===== config.mk =====
export PLATFORM = asap7
export DESIGN_NAME = refund_dispenser
export DESIGN_NICKNAME = d
export VERILOG_FILES = /design/src/rtl/refund_dispenser.sv
export SDC_FILE = /design/constraint.sdc
export NUM_CORES = 1
export LEC_CHECK = 0
export BUFFER_PORTS_ARGS = -buffer_cell BUFx2_ASAP7_75t_R
export CORE_MARGIN = 0.5
export CORE_UTILIZATION = 33
export CORNER = BC
export CTS_CLUSTER_DIAMETER = 15
export DETAILED_ROUTE_END_ITERATION = 6
export PLACE_DENSITY = 0.55
export RECOVER_POWER = 100
export SETUP_SLACK_MARGIN = 20.0
export SYNTH_ARGS = -nofsm -noshare
export SYNTH_HDL_FRONTEND = slang
export SYNTH_SLANG_ARGS = --single-unit

===== constraint.sdc =====
# times in ps, capacitances in fF
create_clock -name clk -period 280 [get_ports clk]
set_clock_uncertainty 5 [all_clocks]
set_input_delay 28 -clock clk [delete_from_list [all_inputs] [get_ports clk]]
set_output_delay 28 -clock clk [all_outputs]
set_load 5 [all_outputs]

===== src/rtl/refund_dispenser.sv =====
// Payout controller: pulses one product motor, then pays change coin by coin from the hopper.
// Build option: define REFUND_DISPENSER_COIN5_EN to enable the 5-unit tube (otherwise 1-unit only).
module refund_dispenser #(
  parameter int unsigned PULSE_CYCLES   = 4,
  parameter int unsigned TIMEOUT_CYCLES = 200
) (
  input  logic       clk,
  input  logic       rst,
  input  logic       start,
  input  logic [3:0] refund,
  input  logic [3:0] push,
  input  logic       coin_sense,
  input  logic       empty5,
  input  logic       empty1,
  output logic [3:0] vend_motor,
  output logic       eject5,
  output logic       eject1,
  output logic       busy,
  output logic       done,
  output logic       fault,
  output logic [3:0] owed
);

  localparam int unsigned AMT_W  = 4;
  localparam int unsigned PCNT_W = 4;
  localparam int unsigned TCNT_W = 8;
  localparam logic [PCNT_W-1:0] PULSE_LAST   = PCNT_W'(PULSE_CYCLES - 1);
  localparam logic [TCNT_W-1:0] TIMEOUT_LAST = TCNT_W'(TIMEOUT_CYCLES - 1);

  typedef enum logic [2:0] {
    S_IDLE  = 3'd0,
    S_VEND  = 3'd1,
    S_SEL   = 3'd2,
    S_EJECT = 3'd3,
    S_WAIT  = 3'd4,
    S_DONE  = 3'd5,
    S_FAULT = 3'd6
  } state_e;

  state_e              state_q, state_d;
  logic [AMT_W-1:0]    rem_q, rem_d;
  logic [3:0]          prod_q, prod_d;
  logic [PCNT_W-1:0]   pcnt_q, pcnt_d;
  logic [TCNT_W-1:0]   tcnt_q, tcnt_d;
  logic                hit_q, hit_d;
  logic                coin_q;
  logic                coin_edge_c;
  logic [AMT_W-1:0]    step_amt_c;

  logic [3:0]          vend_motor_q, vend_motor_d;
  logic                eject1_q, eject1_d;
  logic                busy_q, busy_d;
  logic                done_q, done_d;
  logic                fault_q, fault_d;

  assign coin_edge_c = coin_sense & ~coin_q;

`ifdef REFUND_DISPENSER_COIN5_EN
  logic den5_q, den5_d;
  logic eject5_q, eject5_d;
  assign step_amt_c = den5_q ? AMT_W'(5) : AMT_W'(1);
  assign eject5     = eject5_q;
`else
  logic unused_empty5;
  assign unused_empty5 = empty5;
  assign step_amt_c    = AMT_W'(1);
  assign eject5        = 1'b0;
`endif

  // State register
  always_ff @(posedge clk or posedge rst) begin
    if (rst) state_q <= S_IDLE;
    else     state_q <= state_d;
  end

  // Next state and datapath updates
  always_comb begin
    state_d = state_q;
    rem_d   = rem_q;
    prod_d  = prod_q;
    pcnt_d  = pcnt_q;
    tcnt_d  = tcnt_q;
    hit_d   = hit_q;
`ifdef REFUND_DISPENSER_COIN5_EN
    den5_d  = den5_q;
`endif
    case (state_q)
      S_IDLE: begin
        if (start) begin
          rem_d   = refund;
          prod_d  = push;
          pcnt_d  = '0;
          state_d = (push != 4'd0) ? S_VEND : S_SEL;
        end
      end
      S_VEND: begin
        if (pcnt_q == PULSE_LAST) begin
          pcnt_d  = '0;
          state_d = S_SEL;
        end else begin
          pcnt_d = pcnt_q + PCNT_W'(1);
        end
      end
      S_SEL: begin
        pcnt_d = '0;
        hit_d  = 1'b0;
        if (rem_q == '0) begin
          state_d = S_DONE;
`ifdef REFUND_DISPENSER_COIN5_EN
        end else if ((rem_q >= AMT_W'(5)) && !empty5) begin
          den5_d  = 1'b1;
          state_d = S_EJECT;
`endif
        end else if (!empty1) begin
`ifdef REFUND_DISPENSER_COIN5_EN
          den5_d  = 1'b0;
`endif
          state_d = S_EJECT;
        end else begin
          state_d = S_FAULT;
        end
      end
      S_EJECT: begin
        // Only the first sensor edge of an eject pays down the balance
        if (coin_edge_c && !hit_q) begin
          rem_d = rem_q - step_amt_c;
          hit_d = 1'b1;
        end
        if (pcnt_q == PULSE_LAST) begin
          pcnt_d  = '0;
          tcnt_d  = '0;
          state_d = (hit_q || coin_edge_c) ? S_SEL : S_WAIT;
        end else begin
          pcnt_d = pcnt_q + PCNT_W'(1);
        end
      end
      S_WAIT: begin
        if (coin_edge_c) begin
          rem_d   = rem_q - step_amt_c;
          state_d = S_SEL;
        end else if (tcnt_q == TIMEOUT_LAST) begin
          state_d = S_FAULT;
        end else begin
          tcnt_d = tcnt_q + TCNT_W'(1);
        end
      end
      S_DONE:  state_d = S_IDLE;
      S_FAULT: state_d = S_IDLE;
      default: state_d = S_IDLE;
    endcase
  end

  // Output values for the coming cycle, derived from the next state
  always_comb begin
    vend_motor_d = '0;
    eject1_d     = 1'b0;
`ifdef REFUND_DISPENSER_COIN5_EN
    eject5_d     = 1'b0;
`endif
    busy_d       = (state_d != S_IDLE);
    done_d       = (state_d == S_DONE);
    fault_d      = fault_q;
    if (state_d == S_VEND) vend_motor_d = prod_d;
    if (state_d == S_EJECT) begin
`ifdef REFUND_DISPENSER_COIN5_EN
      if (den5_d) eject5_d = 1'b1;
      else        eject1_d = 1'b1;
`else
      eject1_d = 1'b1;
`endif
    end
    if ((state_q == S_IDLE) && start) fault_d = 1'b0;
    if (state_d == S_FAULT)           fault_d = 1'b1;
  end

  // Datapath and output registers
  always_ff @(posedge clk or posedge rst) begin
    if (rst) begin
      rem_q        <= '0;
      prod_q       <= '0;
      pcnt_q       <= '0;
      tcnt_q       <= '0;
      hit_q        <= 1'b0;
      coin_q       <= 1'b0;
      vend_motor_q <= '0;
      eject1_q     <= 1'b0;
      busy_q       <= 1'b0;
      done_q       <= 1'b0;
      fault_q      <= 1'b0;
`ifdef REFUND_DISPENSER_COIN5_EN
      den5_q       <= 1'b0;
      eject5_q     <= 1'b0;
`endif
    end else begin
      rem_q        <= rem_d;
      prod_q       <= prod_d;
      pcnt_q       <= pcnt_d;
      tcnt_q       <= tcnt_d;
      hit_q        <= hit_d;
      coin_q       <= coin_sense;
      vend_motor_q <= vend_motor_d;
      eject1_q     <= eject1_d;
      busy_q       <= busy_d;
      done_q       <= done_d;
      fault_q      <= fault_d;
`ifdef REFUND_DISPENSER_COIN5_EN
      den5_q       <= den5_d;
      eject5_q     <= eject5_d;
`endif
    end
  end

  assign vend_motor = vend_motor_q;
  assign eject1     = eject1_q;
  assign busy       = busy_q;
  assign done       = done_q;
  assign fault      = fault_q;
  assign owed       = rem_q;

endmodule


==> results.yml, run 1 <==
floorplanning:
  coreArea_um2: 80.4
  dieHeight_um: 10.1
  fp.dieArea_um2: 102
  top_level_ports: 27
  dieWidth_um: 10.1
  start_util_pct: 33.9
  rows: 33
sta:
  rsz0062_at_grt: "false"
  slew_violations: 0
  setup_viol: 0
  relSlewSlack_pct: 67.8
  hold_violations: 0
  worst_pin_slew_ps: 103
  tns_ps: 0
  finalHoldWorstSlack_ps: 8.13
  fmax_ghz: 4.12
  fin_crit_ps: 243
  post-route-period-util_pct: 86.7
cts:
  clock-sinks: 33
  clkTransAtPathRegs_ps: 25
  cts_buffers: 5
  clk-insertion-delay-late_ps: 39
  cts_tree: "built"
  cts-root-buf: "BUFx2"
  clockBufferDepth: 2
  cts_max_level: 2
  cts_resized: 0
route:
  wl_um: 462
  drc_errors: 0
  drt_iter0_drc: 34
  routedLengthm2_um: 191
  ant_nets: 0
  wl_per_cell_um: 1.44
  vias: 1880
  wl_m4_um: 32
  firstDrtPassIters: 4
  highest_layer: "M5"
  dr_wl_m3_um: 224
  via_per_inst: 5.88
cells_and_area:
  drive_above_1_share_pct: 30.7
  final_util_pct: 40.8
  areaGrowthSynthToFinish_pct: 20.4
  fin_nets: 267
  n_antenna_cell: 0
  fillers: 406
grt:
  grt_overflow_total: 0
  grt_pass1_wl_um: 771
  track_usage_pct: 5.98
  grt_max_degree: 34
  grt_pass1_vias: 1736
critical_path:
  cp.buffers_inverters: 1
  critPathLaunchType: "register"
  cp_top_family: "simple AND/OR/NAND/NOR gates"
  crit_chain: "INVx3 > OR3x1 > NAND2x1 > AND3x1 > AO21x1 > AND3x2"
  cpMaxStageDelayCell: "DFFASRHQNx1"
  ff2ff_path_depth: 6
  reg2reg_to: "tcnt_q[4]"
  crit_path_end_kind: "register"
  r2r_setup_slack_ps: 37
  critical_path_class: "reg2reg"
  critical_path_arrival_ps: 263
  critical_path.max_fanout: 11
  required_ps: 300
  r2r-start: "state_q[2]"
  slowest_delay_ps: 77
hold_path:
  holdCritPathClass: "in2reg"
  hold_path_depth: 3
  min_from: "coin_sense"
  hold_path_end: "coin_q"
synth:
  syn_avg_cell_area_um2: 0.144
  synth.distinct_cells: 41
  async_flop_share_pct: 100
  yosysWarnings: 1
  syn_area_um2: 27.2
  synth_commonest_cells: "DFFASRHQNx1, INVx1, AO21x1, AND3x1, AND2x2"
  ys.flop_type: "DFFASRHQNx1"
  post-synth-top-area-fraction_pct: 45.9
  yosys.area.top_type: "DFFASRHQNx1"
  synth_seq_area_share_pct: 45.9
  netlist_top_cells_area: "DFFASRHQNx1, AO21x1, INVx1, AND3x1, AND2x2"
  synthCells: 189
  ys_seq_elements: 33
  post-synth-top-count-cell: "DFFASRHQNx1"
pwr:
  pwr_density_cell_nw_per_um2: 27200
  ir_drop_uv: 4280
  p_leak_nw: 15.5
job:
  max_cap_viol_count: 0
place:
  portBuffers: 24
  gp_congestion: 0.532
  dp_hpwl_um: 348
status:
  outcome: "finished clean"
[area by class of cell]
class	instances	area [µm²]	area share, %
Timing Repair Buffer	32	2.33	7.11
Sequential cell	33	12.5	38.2
Clock inverter	1	0.0729	0.222
Tie cell	34	1.49	4.54
Clock buffer	7	0.612	1.87
Tap cell	66	1.92	5.87
Multi-Input combinational cell	117	12.5	38.1
Inverter	30	1.36	4.14
[per-layer routing]
metal | vias up | GRT usage, %
M6 | 0 | 0
M4 | 23 | 1.30
M5 | 0 | 1.98
M2 | 1039 | 14.1
M3 | 88 | 11.9
M1 | 730 | -
M7 | - | 0
[power breakdown]
group          switching, mW  internal (mW)  leakage, nW
logic                  0.246          0.217         11.4
clock network         0.0603         0.0465        0.462
registers             0.0721          0.250         3.64
[worst max-delay path by stage]
stage / from / endpoint / slack (ps) / depth (start not counted)
after floorplan: pcnt_q[0] / tcnt_q[7] / 72 / 6
after global placement: state_q[2] / tcnt_q[4] / 47 / 6
after detailed placement: state_q[2] / tcnt_q[1] / 49 / 6
after CTS: state_q[2] / vend_motor[0] / 45 / 6
after global routing: state_q[2] / tcnt_q[4] / 31 / 6
final: state_q[2] / tcnt_q[4] / 37 / 6
[worst register-to-register path: stages, from the launching register on]
cell and delay, ps:
DFFASRHQNx1 77, INVx3 15, OR3x1 36, NAND2x1 34, AND3x1 30, AO21x1 15
AND3x2 20
[state kept, by name, summed over array words and instances, names as in the netlist]
register	flops
vend_motor	4
done	1
busy	1
hit_q	1
prod_q	4
pcnt_q	4
state_q	3
fault	1
owed	4
eject1	1
tcnt_q	8
coin_q	1
[per-stage QoR]
stage / area [µm²] / std cells / power [mW] / setup WS, ps
2_1_floorplan: 28.6 / 221 / 0.742 / 72.0
3_3_place_gp: 31.7 / 306 / 0.791 / 46.7
3_5_place_dp: 31.7 / 306 / 0.793 / 48.6
4_1_cts: 32.8 / 320 / 0.900 / 45.4
5_1_grt: 32.8 / 320 / 0.928 / 31.0
6_report: 32.8 / 320 / 0.893 / 37.2
[cells by family after synthesis]
group,after synthesis,share of synthesized area [%]
xor+xnor,6,3.75
flops,33,45.9
buf+inv,37,7.76
compound gates,37,15.0
simple gates,74,27.2
other cells,2,0.321
[cells in the final DEF, fill, tap and decap left out, types with 2 or more instances in the layout]
cell / instances
OR4x1: 3
NOR2x2: 2
INVx3: 2
OR2x2: 5
AO32x1: 5
AND4x1: 6
OR3x1: 8
XNOR2x1: 4
AND3x1: 12
DFFASRHQNx1: 33
AND2x4: 2
AO21x1: 16
BUFx2: 38
OR3x2: 3
AND3x2: 5
AND2x2: 9
NAND2x1: 5
NOR2x1: 8
OR5x1: 2
XNOR2x2: 2
INVx1: 28
OA21x2: 2
TIEHIx1: 33
AOI21x1: 4
AO22x1: 3
[repair_timing]
| item | in CTS | in global routing |
|---|---|---|
| hold buffers | 6 | 0 |
| setup buffers | 0 | 0 |
| setup endpoints to repair | 0 | 0 |
| hold endpoints to repair | 5 | 0 |
Note: power is estimated with default switching activity, not from simulation.
==> run 2, diff against run 1 <==
- CORE_ASPECT_RATIO: unset -> 0.6
==> run 2 against run 1 <==
Combinational power up 0.9%; clock power up 13%; setup slack better by 6.1 ps; global-route usage up 0.50 points; die area up 0.60%; non-clock buffer count up 1; sequential share of layout area up 0.52 points; count of clock-buffer cells in the layout down 2; first-iteration DRC count up 100%.
==> results.yml, run 2 (synthesized netlist as in run 1, its figures left out) <==
status:
  outcome: "finished clean"
cells_and_area:
  fin_area_um2: 32.4
  final_cell_mix: "DFFASRHQNx1, TIEHIx1, BUFx2"
  multi_input_area_um2: 12.4
  regArea_um2: 12.5
  fin_nets: 268
  largest_reg_flops: 8
  n_antenna_cell: 0
  stdcell_count: 305
  regMostFlops: "tcnt_q"
  final_util_pct: 41.1
  areaGrowthSynthToFinish_pct: 18.8
  drive_above_1_share_pct: 30.6
  fillers: 423
critical_path:
  crit_path_end_kind: "register"
  critical_path.max_fanout: 7
  cp-startpoint: "state_q[2]"
  critical_path_class: "reg2reg"
  ff2ff_path_depth: 6
  reg2reg_to: "vend_motor[0]"
  r2r_setup_slack_ps: 43
  r2r-start: "state_q[2]"
  required_ps: 313
  critPathLaunchType: "register"
  critical_path_arrival_ps: 270
pwr:
  p_leak_nw: 15.6
  p_int_mw: 0.518
  p_comb_share_pct: 51.3
  power.switching_mw: 0.393
  seq_power_share_pct: 35.4
  pwr_density_cell_nw_per_um2: 28100
  swShare_pct: 43.1
  ir_drop_uv: 4490
  power_frac_clock_pct: 13.3
  p_total_mw: 0.910
route:
  firstDrtPassIters: 4
  routedLengthm2_um: 248
  wl_m4_um: 38
  wl_per_cell_um: 1.66
  wl_um: 506
  dr_wl_m3_um: 209
  drc_errors: 0
  via_per_inst: 6.32
  ant_nets: 0
  drt_iter0_drc: 69
  vias: 1929
floorplanning:
  fp.dieArea_um2: 102
  start_util_pct: 34.6
  coreArea_um2: 78.7
  dieWidth_um: 12.7
  rows: 25
  top_level_ports: 27
  dieHeight_um: 8.04
cts:
  clk-insertion-delay-late_ps: 43
  cts-root-buf: "BUFx4"
  clock-sinks: 33
  clkTransAtPathRegs_ps: 19
  cts_tree: "built"
  cts_resized: 0
  cts_max_level: 2
  clockBufferDepth: 2
  cts_buffers: 5
place:
  place_area_um2: 31.3
  portBuffers: 24
  gp_congestion: 0.530
  dp_hpwl_um: 363
  dp.cells: 291
sta:
  rsz0062_at_grt: "false"
  worst_pin_slew_ps: 109
  fmax_ghz: 4.22
  fin_crit_ps: 237
  hold_violations: 0
  relSlewSlack_pct: 65.9
  tns_ps: 0
  slew_violations: 0
  post-route-period-util_pct: 84.6
  setup_viol: 0
grt:
  grt_pass1_wl_um: 831
  track_usage_pct: 6.47
  grt_overflow_total: 0
  grt_max_degree: 34
  grt_pass1_vias: 1721
hold_path:
  min_from: "refund[1]"
  holdCritPathClass: "in2reg"
  hold_path_depth: 3
  hold_path_end: "owed[1]"
job:
  max_cap_viol_count: 0
## run 2: final cells by class
cell class / instances / share of cell area, %
sequential: 33 / 38.7
clock inverter: 3 / 0.811
multi-input combinational: 117 / 38.2
tie: 34 / 4.60
clock buffer: 5 / 1.58
inverter: 30 / 4.19
tap: 50 / 4.51
timing repair buffer: 33 / 7.44
## run 2: critical path: stages, from the launching register on
cell,delay (ps)
DFFASRHQNx1,66
BUFx2,29
OR3x1,25
OR3x1,38
NAND3x1,32
NOR2x2,17
AND3x2,17
## run 2: stage by stage
stage	hold slack (ps)	worst slack [ps]
global placement	26.8	51.8
floorplan	13.0	72.0
global route	3.83	35.8
CTS	4.46	49.9
detailed placement	26.7	53.2
finish	4.35	43.2
## run 2: routing by layer
layer | vias to the layer above | share of wire [%] | track usage (%)
M1 | 734 | - | -
M2 | 1076 | 49 | 17.7
M3 | 97 | 41 | 10.3
M4 | 22 | 7.5 | 2.30
M5 | 0 | 2.0 | 1.66
M6 | 0 | 0 | 0
M7 | - | 0 | 0
## run 2: timing repair
item                                   in CTS  in global routing
endpoints found under the hold margin       5                  0
setup buffers                               0                  0
hold buffers                                6                  0
## run 2: how the worst max path moves through the flow
stage / endpoint / slack [ps]
4_1_cts: tcnt_q[7] / 50
3_3_place_gp: tcnt_q[7] / 52
2_1_floorplan: tcnt_q[7] / 72
3_5_place_dp: tcnt_q[7] / 53
5_1_grt: vend_motor[0] / 36
6_report: vend_motor[0] / 43
## run 2: power groups by stage
stage,clock network (mW),registers (mW),logic (mW)
2_1_floorplan,0,0.303,0.439
3_3_place_gp,0,0.326,0.471
3_5_place_dp,0,0.325,0.473
4_1_cts,0.125,0.322,0.476
5_1_grt,0.130,0.326,0.489
6_report,0.121,0.322,0.467
==> run 3, diff against run 2 <==
- PLACE_DENSITY: 0.55 -> 0.57
- clock period: 280 -> 200 ps (I/O delays scaled with it)
==> run 3 against run 2 <==
The flow now finishes with violations (setup timing); cell area rose by 17%; register-to-register slack got worse by 47 ps; utilization increased by 7.0 points; worst hold slack worse by 2.2 ps; combinational power grew 110%; critical path depth grew 1; first-iteration DRC count down 35%; non-clock buffer count rose by 47.
==> results.yml, run 3 (synthesized netlist as in run 1, its figures left out) <==
critical_path:
  r2r_setup_slack_ps: -3
  cpMaxStageDelayCell: "DFFASRHQNx1"
  slowest_delay_ps: 44
  required_ps: 223
  critPathLaunchType: "register"
  reg2reg_to: "tcnt_q[7]"
  crit_cells: 7
  r2r-start: "state_q[1]"
  critical_path_arrival_ps: 227
  crit_path_end_kind: "register"
  critical_path_class: "reg2reg"
  crit_chain: "BUFx6f > NAND2x2 > OR3x1 > OR3x2 > AND4x1 > XNOR2x2 > AND2x4"
  cp-startpoint: "state_q[1]"
  cp_top_family: "simple AND/OR/NAND/NOR gates"
  ff2ff_path_depth: 7
  cp.buffers_inverters: 1
  critical_path.max_fanout: 7
grt:
  grt_pass1_vias: 1882
  grt_pass1_wl_um: 883
  grt_overflow_total: 0
  grt_max_degree: 34
  track_usage_pct: 6.91
sta:
  fin_crit_ps: 203
  rsz0062_at_grt: "true"
  hold_violations: 0
  finalHoldWorstSlack_ps: 2.18
  setup_viol: 5
  relSlewSlack_pct: 65.0
  setup_slack_ps: -3.40
  post-route-period-util_pct: 102
  fmax_ghz: 4.92
  worst_pin_slew_ps: 112
  slew_violations: 0
place:
  gp_congestion: 0.526
  portBuffers: 24
  dp_slack_ps: -0.826
  dp_hpwl_um: 409
cts:
  cts_buffers: 5
  clockBufferDepth: 2
  clkTransAtPathRegs_ps: 17
  cts_max_level: 2
  clock-sinks: 33
  cts-root-buf: "BUFx4"
  clk-insertion-delay-late_ps: 41
  cts_tree: "built"
cells_and_area:
  largest_reg_flops: 8
  final_cell_mix: "BUFx2, BUFx3, DFFASRHQNx1, TIEHIx1, INVx1"
  fillers: 409
  final_util_pct: 48.1
  fin_nets: 315
  regMostFlops: "tcnt_q"
  n_antenna_cell: 0
  final_common_cell: "BUFx2"
  areaGrowthSynthToFinish_pct: 39.0
  drive_above_1_share_pct: 46.7
route:
  dr_wl_m3_um: 213
  drc_errors: 0
  vias: 2104
  wl_m4_um: 49
  via_per_inst: 5.98
  wl_per_cell_um: 1.55
  drt_iter0_drc: 45
  wl_um: 546
  ant_nets: 0
  routedLengthm2_um: 266
  firstDrtPassIters: 4
floorplanning:
  top_level_ports: 27
  fp.dieArea_um2: 102
  dieHeight_um: 8.04
  start_util_pct: 34.6
  rows: 25
  coreArea_um2: 78.7
  dieWidth_um: 12.7
status:
  outcome: "finished with violations"
  violations: "setup timing"
pwr:
  p_leak_nw: 22.0
  pwr_density_cell_nw_per_um2: 41100
  ir_drop_uv: 7520
hold_path:
  hold_path_depth: 3
  holdCritPathClass: "in2reg"
  hold_path_end: "prod_q[3]"
  min_from: "push[3]"
job:
  max_cap_viol_count: 0
==> run 3: cell type report <==
| class | count | area (µm²) | area share (%) |
|---|---|---|---|
| clock buffers | 6 | 0.744 | 1.96 |
| repair buffers | 80 | 6.79 | 17.9 |
| inverters | 30 | 1.41 | 3.74 |
| well taps | 50 | 1.46 | 3.85 |
| tie cells | 34 | 1.49 | 3.93 |
| clock inverters | 2 | 0.146 | 0.385 |
| flip-flops and latches | 33 | 12.5 | 33.0 |
| multi-input cells | 117 | 13.3 | 35.2 |
==> run 3: worst max path at each step <==
stage / end / slack [ps]
after detailed placement: tcnt_q[5] / -0.8
final: tcnt_q[7] / -3
after CTS: tcnt_q[6] / -1
after floorplan: tcnt_q[7] / -7
after global placement: tcnt_q[5] / 0.2
after global routing: fault / -6
==> run 3: worst min-delay path, cell delays in order <==
cell and delay [ps]:
BUFx2 10, BUFx2 13, AO21x1 17
==> run 3: through the flow <==
step | total power [mW] | setup TNS (ps) | std cells | area [µm²]
floorplan | 1.07 | -34.9 | 221 | 29.1
global placement | 1.29 | 0 | 323 | 34.8
detailed placement | 1.29 | -0.903 | 323 | 34.8
CTS | 1.51 | -8.50 | 344 | 36.9
global route | 1.61 | -48.5 | 352 | 37.9
finish | 1.56 | -13.7 | 352 | 37.9
==> run 3: layer usage <==
| layer | global-route usage (%) | part of all wire, % | vias up |
|---|---|---|---|
| M7 | 0 | 0 | - |
| M6 | 0 | 0 | 0 |
| M5 | 1.99 | 3.1 | 0 |
| M4 | 2.18 | 9.0 | 22 |
| M3 | 10.6 | 39 | 123 |
| M2 | 19.5 | 49 | 1130 |
| M1 | - | - | 829 |
==> run 3: repair_timing <==
item | CTS | global route
pin swaps | 14 | 20
hold buffers | 12 | 0
setup endpoints to repair | 23 | 24
setup buffers | 1 | 8
resized for setup | 7 | 7
hold endpoints to repair | 25 | 0
==> run 3: where the power goes <==
group          switching [mW]  internal [mW]
logic                   0.471          0.496
registers              0.0462          0.351
clock network          0.0926         0.0986
total                   0.610          0.945
